<file path="config.mk">
export PLATFORM = asap7
export DESIGN_NAME = note_sequencer
export DESIGN_NICKNAME = d
export VERILOG_FILES = /design/src/rtl/note_sequencer.sv
export SDC_FILE = /design/constraint.sdc
export NUM_CORES = 1
export LEC_CHECK = 0
export BUFFER_PORTS_ARGS = -buffer_cell BUFx2_ASAP7_75t_R
export CAP_MARGIN = 20
export CORE_MARGIN = 2
export CORE_UTILIZATION = 52
export CORNER = BC
export CTS_BUF_LIST = BUFx2_ASAP7_75t_R
export DETAILED_ROUTE_END_ITERATION = 6
export PLACE_DENSITY = 0.74
export SYNTH_ARGS = -nofsm -noshare
export SYNTH_HDL_FRONTEND = slang
export SYNTH_SLANG_ARGS = --single-unit
</file>
<file path="constraint.sdc">
# times in ps, capacitances in fF
create_clock -name clk -period 210 [get_ports clk]
set_input_delay 31.5 -clock clk [delete_from_list [all_inputs] [get_ports clk]]
set_output_delay 31.5 -clock clk [all_outputs]
set_load 5 [all_outputs]
</file>
<file path="src/rtl/note_sequencer.sv">
// note_sequencer: tune-playback sequencer.
// Accepts note commands over valid/ready and drives the frequency table
// address/key select. It captures the returned half-period entry and
// generates a square wave on audio_out for (note_len+1) beats.
// Optional feature macro: NOTE_GAP_EN adds a silent GAP state of one beat
// after every note.
// Ports:
//   clk, rst_n              clock, async active-low reset
//   note_valid/note_ready   command handshake
//   note_code[3:0], note_hi table index / key select of the command
//   note_len[3:0]           duration minus one, in beats
//   beat_tick               one-cycle beat strobe
//   stop                    synchronous abort
//   db_addr[3:0], db_hi     registered frequency-table inputs
//   db_entry[7:0]           half-period entry from the table (0 = silence)
//   audio_out               square-wave tone
//   busy                    high whenever not idle
module note_sequencer #(
  parameter int unsigned PRESCALE = 4
) (
  input  logic       clk,
  input  logic       rst_n,
  input  logic       note_valid,
  output logic       note_ready,
  input  logic [3:0] note_code,
  input  logic       note_hi,
  input  logic [3:0] note_len,
  input  logic       beat_tick,
  input  logic       stop,
  output logic [3:0] db_addr,
  output logic       db_hi,
  input  logic [7:0] db_entry,
  output logic       audio_out,
  output logic       busy
);

  localparam int unsigned CNT_W = 8;
  localparam logic [CNT_W-1:0] PRE_MAX = CNT_W'(PRESCALE - 1);

  typedef enum logic [1:0] {
    S_IDLE = 2'd0,
    S_LOAD = 2'd1,
    S_PLAY = 2'd2
`ifdef NOTE_GAP_EN
    , S_GAP = 2'd3
`endif
  } state_t;

  state_t           state_q, state_d;
  logic [3:0]       addr_d, len_q, len_d, beat_q, beat_d;
  logic             hi_d, audio_d;
  logic [CNT_W-1:0] period_q, period_d, pre_q, pre_d, half_q, half_d;

  // State and registered outputs
  always_ff @(posedge clk or negedge rst_n) begin
    if (!rst_n) begin
      state_q    <= S_IDLE;
      db_addr    <= 4'd0;
      db_hi      <= 1'b0;
      len_q      <= 4'd0;
      beat_q     <= 4'd0;
      period_q   <= '0;
      pre_q      <= '0;
      half_q     <= '0;
      audio_out  <= 1'b0;
      note_ready <= 1'b1;
      busy       <= 1'b0;
    end else begin
      state_q    <= state_d;
      db_addr    <= addr_d;
      db_hi      <= hi_d;
      len_q      <= len_d;
      beat_q     <= beat_d;
      period_q   <= period_d;
      pre_q      <= pre_d;
      half_q     <= half_d;
      audio_out  <= audio_d;
      note_ready <= (state_d == S_IDLE);
      busy       <= (state_d != S_IDLE);
    end
  end

  // Next-state and datapath
  always_comb begin
    state_d  = state_q;
    addr_d   = db_addr;
    hi_d     = db_hi;
    len_d    = len_q;
    beat_d   = beat_q;
    period_d = period_q;
    pre_d    = pre_q;
    half_d   = half_q;
    audio_d  = audio_out;

    case (state_q)
      S_IDLE: begin
        audio_d = 1'b0;
        if (note_valid && note_ready && !stop) begin
          addr_d  = note_code;
          hi_d    = note_hi;
          len_d   = note_len;
          state_d = S_LOAD;
        end
      end

      S_LOAD: begin
        audio_d = 1'b0;
        if (stop) begin
          state_d = S_IDLE;
        end else begin
          period_d = db_entry;
          beat_d   = 4'd0;
          pre_d    = '0;
          half_d   = '0;
          state_d  = S_PLAY;
        end
      end

      S_PLAY: begin
        if (stop) begin
          state_d = S_IDLE;
          audio_d = 1'b0;
        end else if (beat_tick && (beat_q == len_q)) begin
`ifdef NOTE_GAP_EN
          state_d = S_GAP;
`else
          state_d = S_IDLE;
`endif
          audio_d = 1'b0;
        end else begin
          if (beat_tick) beat_d = beat_q + 4'd1;
          // One step per PRESCALE cycles; toggle after period+1 steps
          if (pre_q == PRE_MAX) begin
            pre_d = '0;
            if (half_q == period_q) begin
              half_d = '0;
              // A zero entry is a rest: keep the pin low
              if (period_q != '0) audio_d = ~audio_out;
            end else begin
              half_d = half_q + CNT_W'(1);
            end
          end else begin
            pre_d = pre_q + CNT_W'(1);
          end
        end
      end

`ifdef NOTE_GAP_EN
      S_GAP: begin
        audio_d = 1'b0;
        if (stop || beat_tick) state_d = S_IDLE;
      end
`endif

      default: begin
        state_d = S_IDLE;
        audio_d = 1'b0;
      end
    endcase
  end

endmodule

</file>
* Word-level counts from Yosys, hierarchy flattened *
Index checks and enable logic that the tools add are counted.

storage, ports and cells
  word-level logic and storage cells = 70
  register bits = 42

cells by class
  bitwise logic cells = 2
  mux-type cells = 26
  reduce and logical (&&, ||, !) cells = 15
  eq/ne operators = 13
  $add $sub $neg = 3

operator list
  kind                                                                   count
  8-bit two-way mux                                                      8
  8-bit one-hot mux with 2 select lines                                  2
  8-bit by 1-bit adder with 8-bit output, second input constant          2
  4-bit two-way mux                                                      4
  4-bit != test, second input constant                                   3
  2-bit != test, second input constant                                   5
  5-bit AND reduction                                                    2
  8-bit by 2-bit equality test with 1-bit output, second input constant  1
  8-bit equality test                                                    1
  2-bit two-way mux                                                      4
  4-bit one-hot mux with 2 select lines                                  1
  8-bit nonzero test                                                     1
  1-bit two-way mux                                                      6
  2-bit one-hot mux with 3 select lines                                  1
  4-bit by 1-bit adder with 4-bit output, second input constant          1
  4-bit equality test                                                    1
  2-bit logical NOT                                                      2
  2-bit AND reduction                                                    2
  4-bit AND reduction                                                    1
  2-bit nonzero test                                                     2
  1-bit logical AND                                                      3
  3-bit AND reduction                                                    1
  2-bit by 1-bit equality test with 1-bit output, second input constant  1
  2-bit equality test, second input constant                             1
  2 further kinds                                                        3

* Logic depth before layout (Yosys ltp) *
Gate-level depths: netlist (run 1).

  depth after elaboration = 7
  gate-level depth with buffers = 6
  mapped depth without buffers = 5

* Worst setup path before layout (run 1) *
OpenSTA, ideal clock, no wires.

  kind = register to register
  start point = reg beat_q[1]
  end point = reg pre_q[1]
  stages on the path, launching flop included = 7
  clock period less this slack = 188.2 ps
  data arrival time = 173.4 ps
  buffers on the path = 1
  slack = 21.8 ps
  required time = 195.2 ps
  cells stage by stage = DFFASRHQNx1 XNOR2x1 OA211x2 AO31x2 BUFx2 OAI21x1 OA211x2

between the ends
  word-level cells in the longest chain between the ends = 4

ends and longest elaborated chain
  element                        RTL line  RTL
  start, declared                50        logic [3:0] addr_d, len_q, len_d, beat_q, beat_d;
  start signal, assigned         73        beat_q <= beat_d;
  4-bit equality test            123       end else if (beat_tick && (beat_q == len_q)) begin
  1-bit logical AND              123
  2-bit != test (no line)        n/a
  4-bit AND reduction (no line)  n/a
  end signal, assigned           75        pre_q <= pre_d;
  end, declared                  52        logic [CNT_W-1:0] period_q, period_d, pre_q, pre_d, half_q, half_d;

No other way between the ends.
A chain may end at the register's enable or synchronous reset.

* Worst setup path after layout (run 1) *
  start point = reg state_q[1]
  end point = reg half_q[3]

between the ends
  word-level cells in the longest chain between the ends = 3

ends and longest elaborated chain
  element                                                                                       RTL line  RTL
  start, declared                                                                               49        state_t state_q, state_d;
  start signal, assigned                                                                        69        state_q <= state_d;
  2-bit equality test / 2-bit by 1-bit equality test with 1-bit output (equally long branches)  95        case (state_q)
  2-bit != test (no line) / 2-bit nonzero test (equally long branches)                          n/a
  5-bit AND reduction (no line)                                                                 n/a
  end signal, assigned                                                                          76        half_q <= half_d;
  end, declared                                                                                 52

Several ways; a longest one is shown, not always the timed one.

==> results of run 1 <==
[worst max-delay path by stage]
stage,startpoint,end,slack [ps],depth (start not counted)
CTS,beat_q[1],pre_q[2],13,6
finish,state_q[1],half_q[3],12,5
global route,state_q[1],half_q[3],8,5
detailed placement,beat_q[1],pre_q[2],17,6
floorplan,beat_q[1],pre_q[1],22,6
global placement,beat_q[1],pre_q[2],20,6
[power breakdown]
part | internal, W | switching, W | total [W]
logic | 0.000247 | 0.000208 | 0.000455
clock network | 0.0000395 | 0.000104 | 0.000144
registers | 0.000353 | 0.0000741 | 0.000427
[sequential cells by signal, indices dropped and copies added, names as in the netlist]
register / flops
state_q: 2
len_q: 4
pre_q: 8
note_ready: 1
audio_out: 1
db_hi: 1
busy: 1
beat_q: 4
period_q: 8
db_addr: 4
half_q: 8
[layout by cell type, fill, tap and decap left out, drive strengths merged, types with 6 or more instances in the layout]
master | netlist | final
OR4 | 7 | 7
NAND2 | 9 | 9
AO21 | 17 | 17
OR3 | 8 | 8
AO221 | 7 | 7
INV | 34 | 37
AND3 | 8 | 8
AND2 | 11 | 11
OAI21 | 7 | 7
DFFASRHQN | 42 | 42
OR2 | 6 | 6
OA21 | 12 | 12
BUF | 7 | 67
NOR2 | 15 | 15
XOR2 | 8 | 8
TIEHI | 1 | 42
[metal layers]
metal  vias up  part of all wire, %  wire [um]  GRT usage (%)
M4          16                   12         77           3.17
M1         965                    -          -              -
M3         111                   48        310           10.5
M6           0                    0          0              0
M2        1322                   38        245           11.4
M7           -                    0          0              0
M5           0                  2.5         16           1.35
[through the flow]
| step | util (%) | hold WS, ps | cell area (sq um) | std cells | total power, W |
|---|---|---|---|---|---|
| final | 67.4 | 2.93 | 42.5 | 394 | 0.00103 |
| after global routing | 67.4 | 0.374 | 42.5 | 394 | 0.00106 |
| after global placement | 64.6 | 43.7 | 40.7 | 370 | 0.000876 |
| after CTS | 66.4 | 0.0406 | 41.8 | 385 | 0.00103 |
| after detailed placement | 64.6 | 43.9 | 40.7 | 370 | 0.000883 |
| after floorplan | - | 5.71 | 35.9 | 273 | 0.000785 |
[logic make-up (layout without fill, tap and decap cells)]
logic type                Yosys count  in the layout
xor gates and xnor gates           12             12
other                               1             42
and+or+nand+nor                    71             71
buffers and inverters              41            104
DFF                                42             42
AOI/OAI and AO/OA                  65             65
[critical path, stage by stage, from the launching register on]
cell and delay [ps]:
DFFASRHQNx1 52, INVx1 11, OR3x1 36, AO32x1 34, NOR3x1 24, AO221x1 25
[final cells by class]
| class | instances | area (sq um) | area share (%) |
|---|---|---|---|
| sequential | 42 | 15.9 | 37.5 |
| tie | 42 | 1.84 | 4.33 |
| inverter | 34 | 1.49 | 3.50 |
| timing repair buffer | 62 | 4.88 | 11.5 |
| clock buffer | 5 | 0.365 | 0.859 |
| multi-input combinational | 148 | 16.1 | 37.8 |
| tap | 58 | 1.69 | 3.98 |
| clock inverter | 3 | 0.204 | 0.481 |
==> summary.txt, run 1 <==
Synth
  – Complex-gate fraction of the synthesized area: 21.9%
  – Top FF cell, synth: DFFASRHQNx1
  – Area share of the largest cell type after synthesis: 46.6%
  – Number of distinct library cells after synthesis: 34
  – Largest area contributor in the netlist: DFFASRHQNx1
  – Mean area per synthesized cell: 0.147 sq um
  – Post-synthesis sequential area ratio: 46.6%
  – Combinational family with the most area after synthesis: compound AO/OA/AOI/OAI gates
  – Share of flip-flops with an asynchronous set or reset: 100%
  – Synth warn: 1
  – Area share of and/or/nand/nor cells after synthesis: 19.4%
  – Xor and xnor area share after synthesis: 5.68%
  – Mapped cell area: between 30 and 40 sq um
  – Synth area leaders: DFFASRHQNx1 47%, AO21x1 4.4%, INVx1 4.4%
  – Flip-flop and latch count after synthesis: 42
  – Dominant cell by count in the synthesized netlist: DFFASRHQNx1
  – Synth top cells by count: 42 x DFFASRHQNx1, 34 x INVx1, 17 x AO21x1, 15 x NOR2x1, 12 x OA21x2
  – Adder-cell share of the synthesized area: 0%
  – Post-Syn Instances: 232

Setup path
  – Crit path capture type: flop
  – Worst Path Max Fanout: 8
  – Setup slack of the worst register-to-register path: between 10 and 15 ps
  – Critical Path Source Type: flop
  – Worst reg2reg path endpoint: half_q[3]
  – Crit path required time: about 240 ps
  – Reg-to-Reg Start: state_q[1]
  – FF-to-FF path depth: 5
  – Category of the critical setup timing path: reg2reg
  – Data arrival time of the critical path: 225 ps

Global routing
  – Global-route congestion overflow total: 0
  – Vias in the first global route: 2,243
  – Wire length of the first global-routing pass: 1060 um
  – All-layer global routing usage: 5.40%
  – Pin count of the biggest net entering global routing: 28

Route
  – Total iterations of the first detailed-routing run: 3
  – Detailed-route DRC error count: 0
  – Routed WL per cell: 1.65 um
  – Mean number of vias per cell: 6.13
  – Sum of routed wire length over all layers: 649 um
  – Count of vias placed by the detailed router: 2,414
  – Remaining number of nets flagged by the antenna check after routing: 0
  – Number of DRC markers after the initial detailed-route iteration: 77

STA
  – Fin. Hold Viols: 0
  – F_max: 5060 MHz
  – Final period demand of the worst path: 198 ps
  – Final TNS setup: 0 ps
  – # setup viols final: 0
  – Final-report max-slew violation count: 0
  – Worst relative slew slack: 69.3%
  – Final clock period utilization by the worst path: 94.1%
  – Final Skew: 4.34 ps
  – Worst slew pin tran: 98.1 ps
  – Worst-case setup margin in the final layout: ~12 ps
  – Setup repair after global routing missed its margin: false

Placement
  – Routability congestion estimate from global placement: approximately 0.55
  – Half-perimeter wire length of the detailed placement result: 496 um
  – Number of buffers added on ports: 29
  – Setup slack at placement: 17.3 ps

CTS
  – Number of clock sinks seen by CTS: 42
  – Resize count post-CTS: 0
  – Cell chosen for the clock root: BUFx2
  – Clock latency on the worst-skew pair: 41 ps
  – Post-CTS setup-driven buffer insertion count: 0
  – TritonCTS clock tree: built
  – Number of buffers inserted for hold repair after clock tree synthesis: 7
  – Worst-path clk slew: 31 ps
  – Clock buffer depth: 2
  – Total number of H-tree levels: 2
  – Number of buffers created by CTS: 5

Hold path
  – Source of the worst hold timing path: note_len[1]
  – Worst hold endpoint: len_q[1]
  – Class of the tightest hold or removal check: in2reg
  – Number of instances on the worst hold path: 2

Outcome
  – Result of the run: finished, final reports clean

Floorplanning
  – Number of top-level pins: 30
  – Die width: between 10 and 15 um
  – Core area: 63.0 sq um
  – Core Rows: 29
  – Full die area: 146 sq um
  – Effective utilization at floorplan: a little over half
  – Die span in y: 12.1 um

Power
  – Static leakage power: 20.8 nW
  – PwrDens: 24,200 nW/um^2
  – Worst vdd rail ir drop: between 5000 and 6000 uV

Final layout
  – Share of layout cells above drive strength 1: 34.8%
  – Area Growth Syn to Fin: 24.3%
  – N_diodes: 0
  – Number of fill cells in the layout: 341
  – Final net count: between 300 and 400

Job
  – Total of max-cap violations: 0
Power figures use the tool's default switching activity.
==> run 2: changes to the inputs <==
--- a/config.mk
+++ b/config.mk
@@ -12,7 +12,7 @@
 export CORNER = BC
 export CTS_BUF_LIST = BUFx2_ASAP7_75t_R
 export DETAILED_ROUTE_END_ITERATION = 6
-export PLACE_DENSITY = 0.74
+export PLACE_DENSITY = 0.71
 export SYNTH_ARGS = -nofsm -noshare
 export SYNTH_HDL_FRONTEND = slang
 export SYNTH_SLANG_ARGS = --single-unit
==> run 2 against run 1 <==
Clock-buffer cell count grew 2. Worst hold slack barely moved. Sequential cell count stayed put. Clock power about the same. First-iteration DRC count decreased by 17%. Non-clock buffer count shrank 2. Power fell by 0.86%. Clock skew shrank 0.56 ps. Largest power group unchanged.
==> summary.txt, run 2 (same netlist as run 1, synthesis figures left out) <==
Final layout
  – Number of fill cells in the layout: 351
  – Most common cell after layout, fill and taps aside: BUFx2
  – Share of layout cells above drive strength 1: 34.4%
  – Utilization after layout: 67.1%
  – Most frequent cells in the layout: 50 x BUFx2, 42 x DFFASRHQNx1, 42 x TIEHIx1
  – N_diodes: 0
  – FF/Latch Area: 15.9 sq um
  – Area Growth Syn to Fin: 23.8%
  – Regs by FF count: half_q: 8 flops, period_q: 8 flops, pre_q: 8 flops
  – Non-Filler Cell Area, Final: 42.3 sq um
  – Final net count: 355
  – Combined area of the multi-input logic cells: roughly 16 sq um

STA
  – Worst relative slew slack: 71.4%
  – F_max: 5030 MHz
  – Final clock period utilization by the worst path: ~95%
  – Final TNS setup: 0 ps
  – Final Skew: 3.77 ps
  – Fin. Hold Viols: 0
  – Final period demand of the worst path: 199 ps
  – Final-report max-slew violation count: 0
  – Worst slew pin tran: between 90 and 100 ps
  – # setup viols final: 0
  – Setup repair after global routing missed its margin: false
  – Worst-case setup margin in the final layout: 11.0 ps

CTS
  – Worst-path clk slew: 28 ps
  – Resize count post-CTS: 0
  – Total number of H-tree levels: 2
  – Number of buffers created by CTS: 5
  – Clock buffer depth: 2
  – Clock latency on the worst-skew pair: 40 ps
  – Post-CTS setup-driven buffer insertion count: 0
  – Cell chosen for the clock root: BUFx2
  – Number of clock sinks seen by CTS: 42
  – TritonCTS clock tree: built
  – Number of buffers inserted for hold repair after clock tree synthesis: 1

Setup path
  – Largest stage delay on the critical path: 56 ps
  – Worst Path Max Fanout: 20
  – Crit path capture type: flop
  – Category of the critical setup timing path: reg2reg
  – Crit path required time: around 240 ps
  – Data arrival time of the critical path: 225 ps
  – Critical Path Source Type: flop
  – Cell chain of the critical path: XNOR2x1 > OA211x2 > AO31x2 > BUFx6f > NAND2x2 > AO32x1
  – CP max stage cell: DFFASRHQNx1

Outcome
  – Result of the run: finished, final reports clean

Route
  – Number of DRC markers after the initial detailed-route iteration: 64
  – Total iterations of the first detailed-routing run: 4
  – Count of vias placed by the detailed router: 2,467
  – Remaining number of nets flagged by the antenna check after routing: 0
  – Mean number of vias per cell: between 6 and 7
  – Sum of routed wire length over all layers: 630 um
  – Routed WL per cell: 1.61 um
  – Detailed-route DRC error count: 0

Global routing
  – All-layer global routing usage: 5.22%
  – Pin count of the biggest net entering global routing: 21
  – Vias in the first global route: 2,186
  – Wire length of the first global-routing pass: 1020 um
  – Global-route congestion overflow total: 0

Floorplanning
  – Core area: 63.0 sq um
  – Number of top-level pins: 30
  – Core Rows: 29
  – Die width: 12.1 um
  – Effective utilization at floorplan: 54.2%
  – Die span in y: 12.1 um
  – Full die area: 146 sq um

Power
  – Internal portion of total power: 0.000643 W
  – Clock power frac: 14.2%
  – Worst vdd rail ir drop: 4710 uV
  – Switching share of power: 36.8%
  – Portion of total power attributed to sequential cells: 42.1%
  – Power share of the combinational group: approximately 44%
  – PwrDens: 24,100 nW/um^2
  – Static leakage power: 20.6 nW
  – Switching pwr: 0.000374 W

Placement
  – Routability congestion estimate from global placement: 0.550
  – Area after DPL: 40.7 sq um
  – Setup slack at placement: 16.5 ps
  – Number of buffers added on ports: 29
  – Half-perimeter wire length of the detailed placement result: 486 um

Job
  – Total of max-cap violations: 0

Hold path
  – Class of the tightest hold or removal check: in2reg
[run 2: changes by cell type in the layout (fill, tap and decap cells not counted)]
cell and change:
BUFx3 +1, INVx3 -1, INVx2 -1, BUFx6f -1
[run 2: power by group through the flow]
stage | Clock, W | Sequential (W) | Combinational [W]
final | 0.000144 | 0.000429 | 0.000445
after global routing | 0.000154 | 0.000435 | 0.000465
after CTS | 0.000146 | 0.000429 | 0.000441
after detailed placement | 0 | 0.000437 | 0.000439
after global placement | 0 | 0.000437 | 0.000435
after floorplan | 0 | 0.000438 | 0.000347
[run 2: final timing paths]
| path | from | end | slack, ps | cells past startpoint |
|---|---|---|---|---|
| worst max-delay path | beat_q[1] | pre_q[2] | 11 | 6 |
| worst min-delay path | note_len[3] | len_q[3] | 3 | 2 |
| worst max register to register | beat_q[1] | pre_q[2] | 11 | 6 |
| worst min register to register | beat_q[3] | beat_q[3] | 44 | 1 |
| max in group asynchronous | rst_n | beat_q[0] | 152 | 3 |
| min in group asynchronous | rst_n | half_q[6] | 4 | 2 |
[run 2: stage by stage]
stage          hold slack (ps)  cells  total power (W)
6_report                  2.89    392          0.00102
2_1_floorplan             5.71    273         0.000785
5_1_grt                  0.238    392          0.00105
4_1_cts               0.000507    379          0.00102
3_3_place_gp              39.6    370         0.000872
3_5_place_dp              40.3    370         0.000876
[run 2: layout make-up]
type / instances / area share (%)
Multi-Input combinational cell: 148 / 38.0
Sequential cell: 42 / 37.7
Timing Repair Buffer: 60 / 11.1
Tie cell: 42 / 4.35
Tap cell: 58 / 4.00
Inverter: 34 / 3.52
Clock buffer: 7 / 1.21
Clock inverter: 1 / 0.172
[run 2: critical path, delay by kind of cell, from the launching register on]
| kind | cells | cell delay [ps] |
|---|---|---|
| AND/OR/NAND/NOR | 1 | 20 |
| XOR/XNOR | 1 | 19 |
| flip-flops | 1 | 56 |
| buffers and inverters | 1 | 18 |
| AO/OA/AOI/OAI | 3 | 71 |
[run 2: metal layers]
metal | up-vias | GRT usage [%] | wire [um]
M1 | 960 | - | -
M2 | 1349 | 11.9 | 251
M3 | 143 | 9.39 | 282
M4 | 15 | 2.74 | 82
M5 | 0 | 1.65 | 14
M6 | 0 | 0 | 0
M7 | - | 0 | 0
==> run 3: changes to the inputs <==
--- a/config.mk
+++ b/config.mk
@@ -7,7 +7,7 @@
 export LEC_CHECK = 0
 export BUFFER_PORTS_ARGS = -buffer_cell BUFx2_ASAP7_75t_R
 export CAP_MARGIN = 20
-export CORE_MARGIN = 2
+export CORE_MARGIN = 1.2
 export CORE_UTILIZATION = 52
 export CORNER = BC
 export CTS_BUF_LIST = BUFx2_ASAP7_75t_R
==> run 3 against run 2 <==
Power rose by 0.38%. Die area fell by 25%. Global-route usage rose by 1.8 points. Sequential cell count did not move. Wire length fell by 2.1%. Critical endpoint unchanged. Largest cell class unchanged. Largest power group unchanged. Highest routed layer unchanged.
==> summary.txt, run 3 (same netlist as run 1, synthesis figures left out) <==
Route
  – Remaining number of nets flagged by the antenna check after routing: 0
  – Routed WL per cell: 1.58 um
  – Detailed-route DRC error count: 0
  – Mean number of vias per cell: 6.23
  – Total iterations of the first detailed-routing run: 4
  – Sum of routed wire length over all layers: around 620 um
  – Count of vias placed by the detailed router: 2,434
  – Number of DRC markers after the initial detailed-route iteration: 60

Global routing
  – Pin count of the biggest net entering global routing: 25
  – Global-route congestion overflow total: 0
  – Vias in the first global route: 2,268
  – All-layer global routing usage: 7.03%
  – Wire length of the first global-routing pass: 1020 um

Final layout
  – N_diodes: 0
  – Share of layout cells above drive strength 1: 34.2%
  – Area Growth Syn to Fin: 23.7%
  – Combined area of the multi-input logic cells: around 16 sq um
  – Regs by FF count: half_q: 8 flops, period_q: 8 flops, pre_q: 8 flops
  – FF/Latch Area: about 16 sq um
  – Most frequent cells in the layout: 47 x BUFx2, 42 x DFFASRHQNx1, 42 x TIEHIx1
  – Most common cell after layout, fill and taps aside: BUFx2
  – Final net count: around 350
  – Number of fill cells in the layout: 365

STA
  – Final TNS setup: 0 ps
  – F_max: approximately 5000 MHz
  – Final Skew: 4.49 ps
  – Fin. Hold Viols: 0
  – Setup repair after global routing missed its margin: false
  – Worst slew pin tran: 93.4 ps
  – Final period demand of the worst path: 199 ps
  – Final-report max-slew violation count: 0
  – Final clock period utilization by the worst path: ~95%
  – # setup viols final: 0
  – Smallest hold slack: 1.56 ps
  – Worst relative slew slack: 70.8%

Power
  – Total power of the final layout: 0.00102 W
  – Worst vdd rail ir drop: 5240 uV
  – Static leakage power: slightly above 20 nW
  – PwrDens: 24,200 nW/um^2

Job
  – Total of max-cap violations: 0

Hold path
  – Class of the tightest hold or removal check: in2reg
  – Source of the worst hold timing path: note_len[0]

Setup path
  – Launching instance or port of the critical path: beat_q[1]
  – Worst Path Max Fanout: 17
  – Category of the critical setup timing path: reg2reg
  – Crit path capture type: flop
  – CP max stage cell: DFFASRHQNx1
  – Critical Path Source Type: flop
  – Crit path required time: 237 ps
  – Cell chain of the critical path: XNOR2x1 > OA211x2 > AO31x2 > BUFx6f > NAND2x2 > AO32x1
  – Data arrival time of the critical path: about 230 ps
  – Reg-to-Reg Start: beat_q[1]
  – Largest stage delay on the critical path: around 56 ps

CTS
  – Number of clock sinks seen by CTS: 42
  – Resize count post-CTS: 0
  – Clock buffer depth: 2
  – Number of buffers created by CTS: 5
  – Clock latency on the worst-skew pair: around 40 ps
  – Worst-path clk slew: 30 ps
  – Total number of H-tree levels: 2
  – Cell chosen for the clock root: BUFx2
  – TritonCTS clock tree: built

Floorplanning
  – Core area: 63.0 sq um
  – Effective utilization at floorplan: 54.2%
  – Die width: between 10 and 15 um
  – Number of top-level pins: 30
  – Full die area: between 100 and 150 sq um
  – Core Rows: 29
  – Die span in y: about 11 um

Placement
  – Number of buffers added on ports: 29
  – Routability congestion estimate from global placement: between 0.5 and 0.6
  – Half-perimeter wire length of the detailed placement result: 466 um

Outcome
  – Result of the run: finished, final reports clean
[run 3: changes by cell type in the layout (fill, tap and decap cells not counted), sizes merged]
cell	change
BUF	-3
INV	+2
[run 3: path summary, 6_finish.rpt]
kind / end / depth (start not counted) / slack, ps
setup reg to reg: pre_q[2] / 6 / 11
max in group asynchronous: beat_q[3] / 3 / 149
hold / removal: len_q[0] / 2 / 2
min in group asynchronous: state_q[1] / 2 / 7
hold reg to reg: beat_q[3] / 1 / 44
setup / recovery: pre_q[2] / 6 / 11
[run 3: repair_timing]
action / CTS / global route
setup buffers: 0 / 0
hold buffers: 7 / 6
hold endpoints to repair: 10 / 6
[run 3: worst max-delay path, delay by kind of cell (launching register included)]
family	cells	cell delay, ps
compound gates	3	71
xor+xnor	1	19
buf+inv	1	18
flops	1	56
simple gates	1	18
[run 3: where the power goes]
| part | internal, W | total, W | switching (W) |
|---|---|---|---|
| clock network | 0.0000389 | 0.000142 | 0.000104 |
| logic | 0.000246 | 0.000452 | 0.000206 |
| registers | 0.000353 | 0.000427 | 0.0000736 |
[run 3: layer usage]
metal  up-vias  part of all wire, %  global-route usage [%]  wire [um]
M3         149                   48                    13.2        295
M7           -                    0                       0          0
M6           0                    0                       0          0
M1         958                    -                       -          -
M5           0                  2.3                    1.78         14
M2        1312                   38                    15.9        235
M4          15                   12                    3.62         71
[run 3: through the flow]
step | utilization, % | instance area [sq um] | instances | worst slack [ps]
global placement | 64.6 | 40.7 | 370 | 20.9
detailed placement | 64.6 | 40.7 | 370 | 18.5
global route | 67.0 | 42.2 | 391 | 8.22
floorplan | - | 35.9 | 273 | 21.8
finish | 67.0 | 42.2 | 391 | 10.6
CTS | 66.4 | 41.8 | 385 | 13.2
[run 3: cell type report]
class / instances / share of cell area [%]
Timing Repair Buffer: 59 / 11.0
Clock inverter: 3 / 0.483
Inverter: 34 / 3.52
Sequential cell: 42 / 37.7
Multi-Input combinational cell: 148 / 38.0
Tie cell: 42 / 4.35
Clock buffer: 5 / 0.863
Tap cell: 58 / 4.00
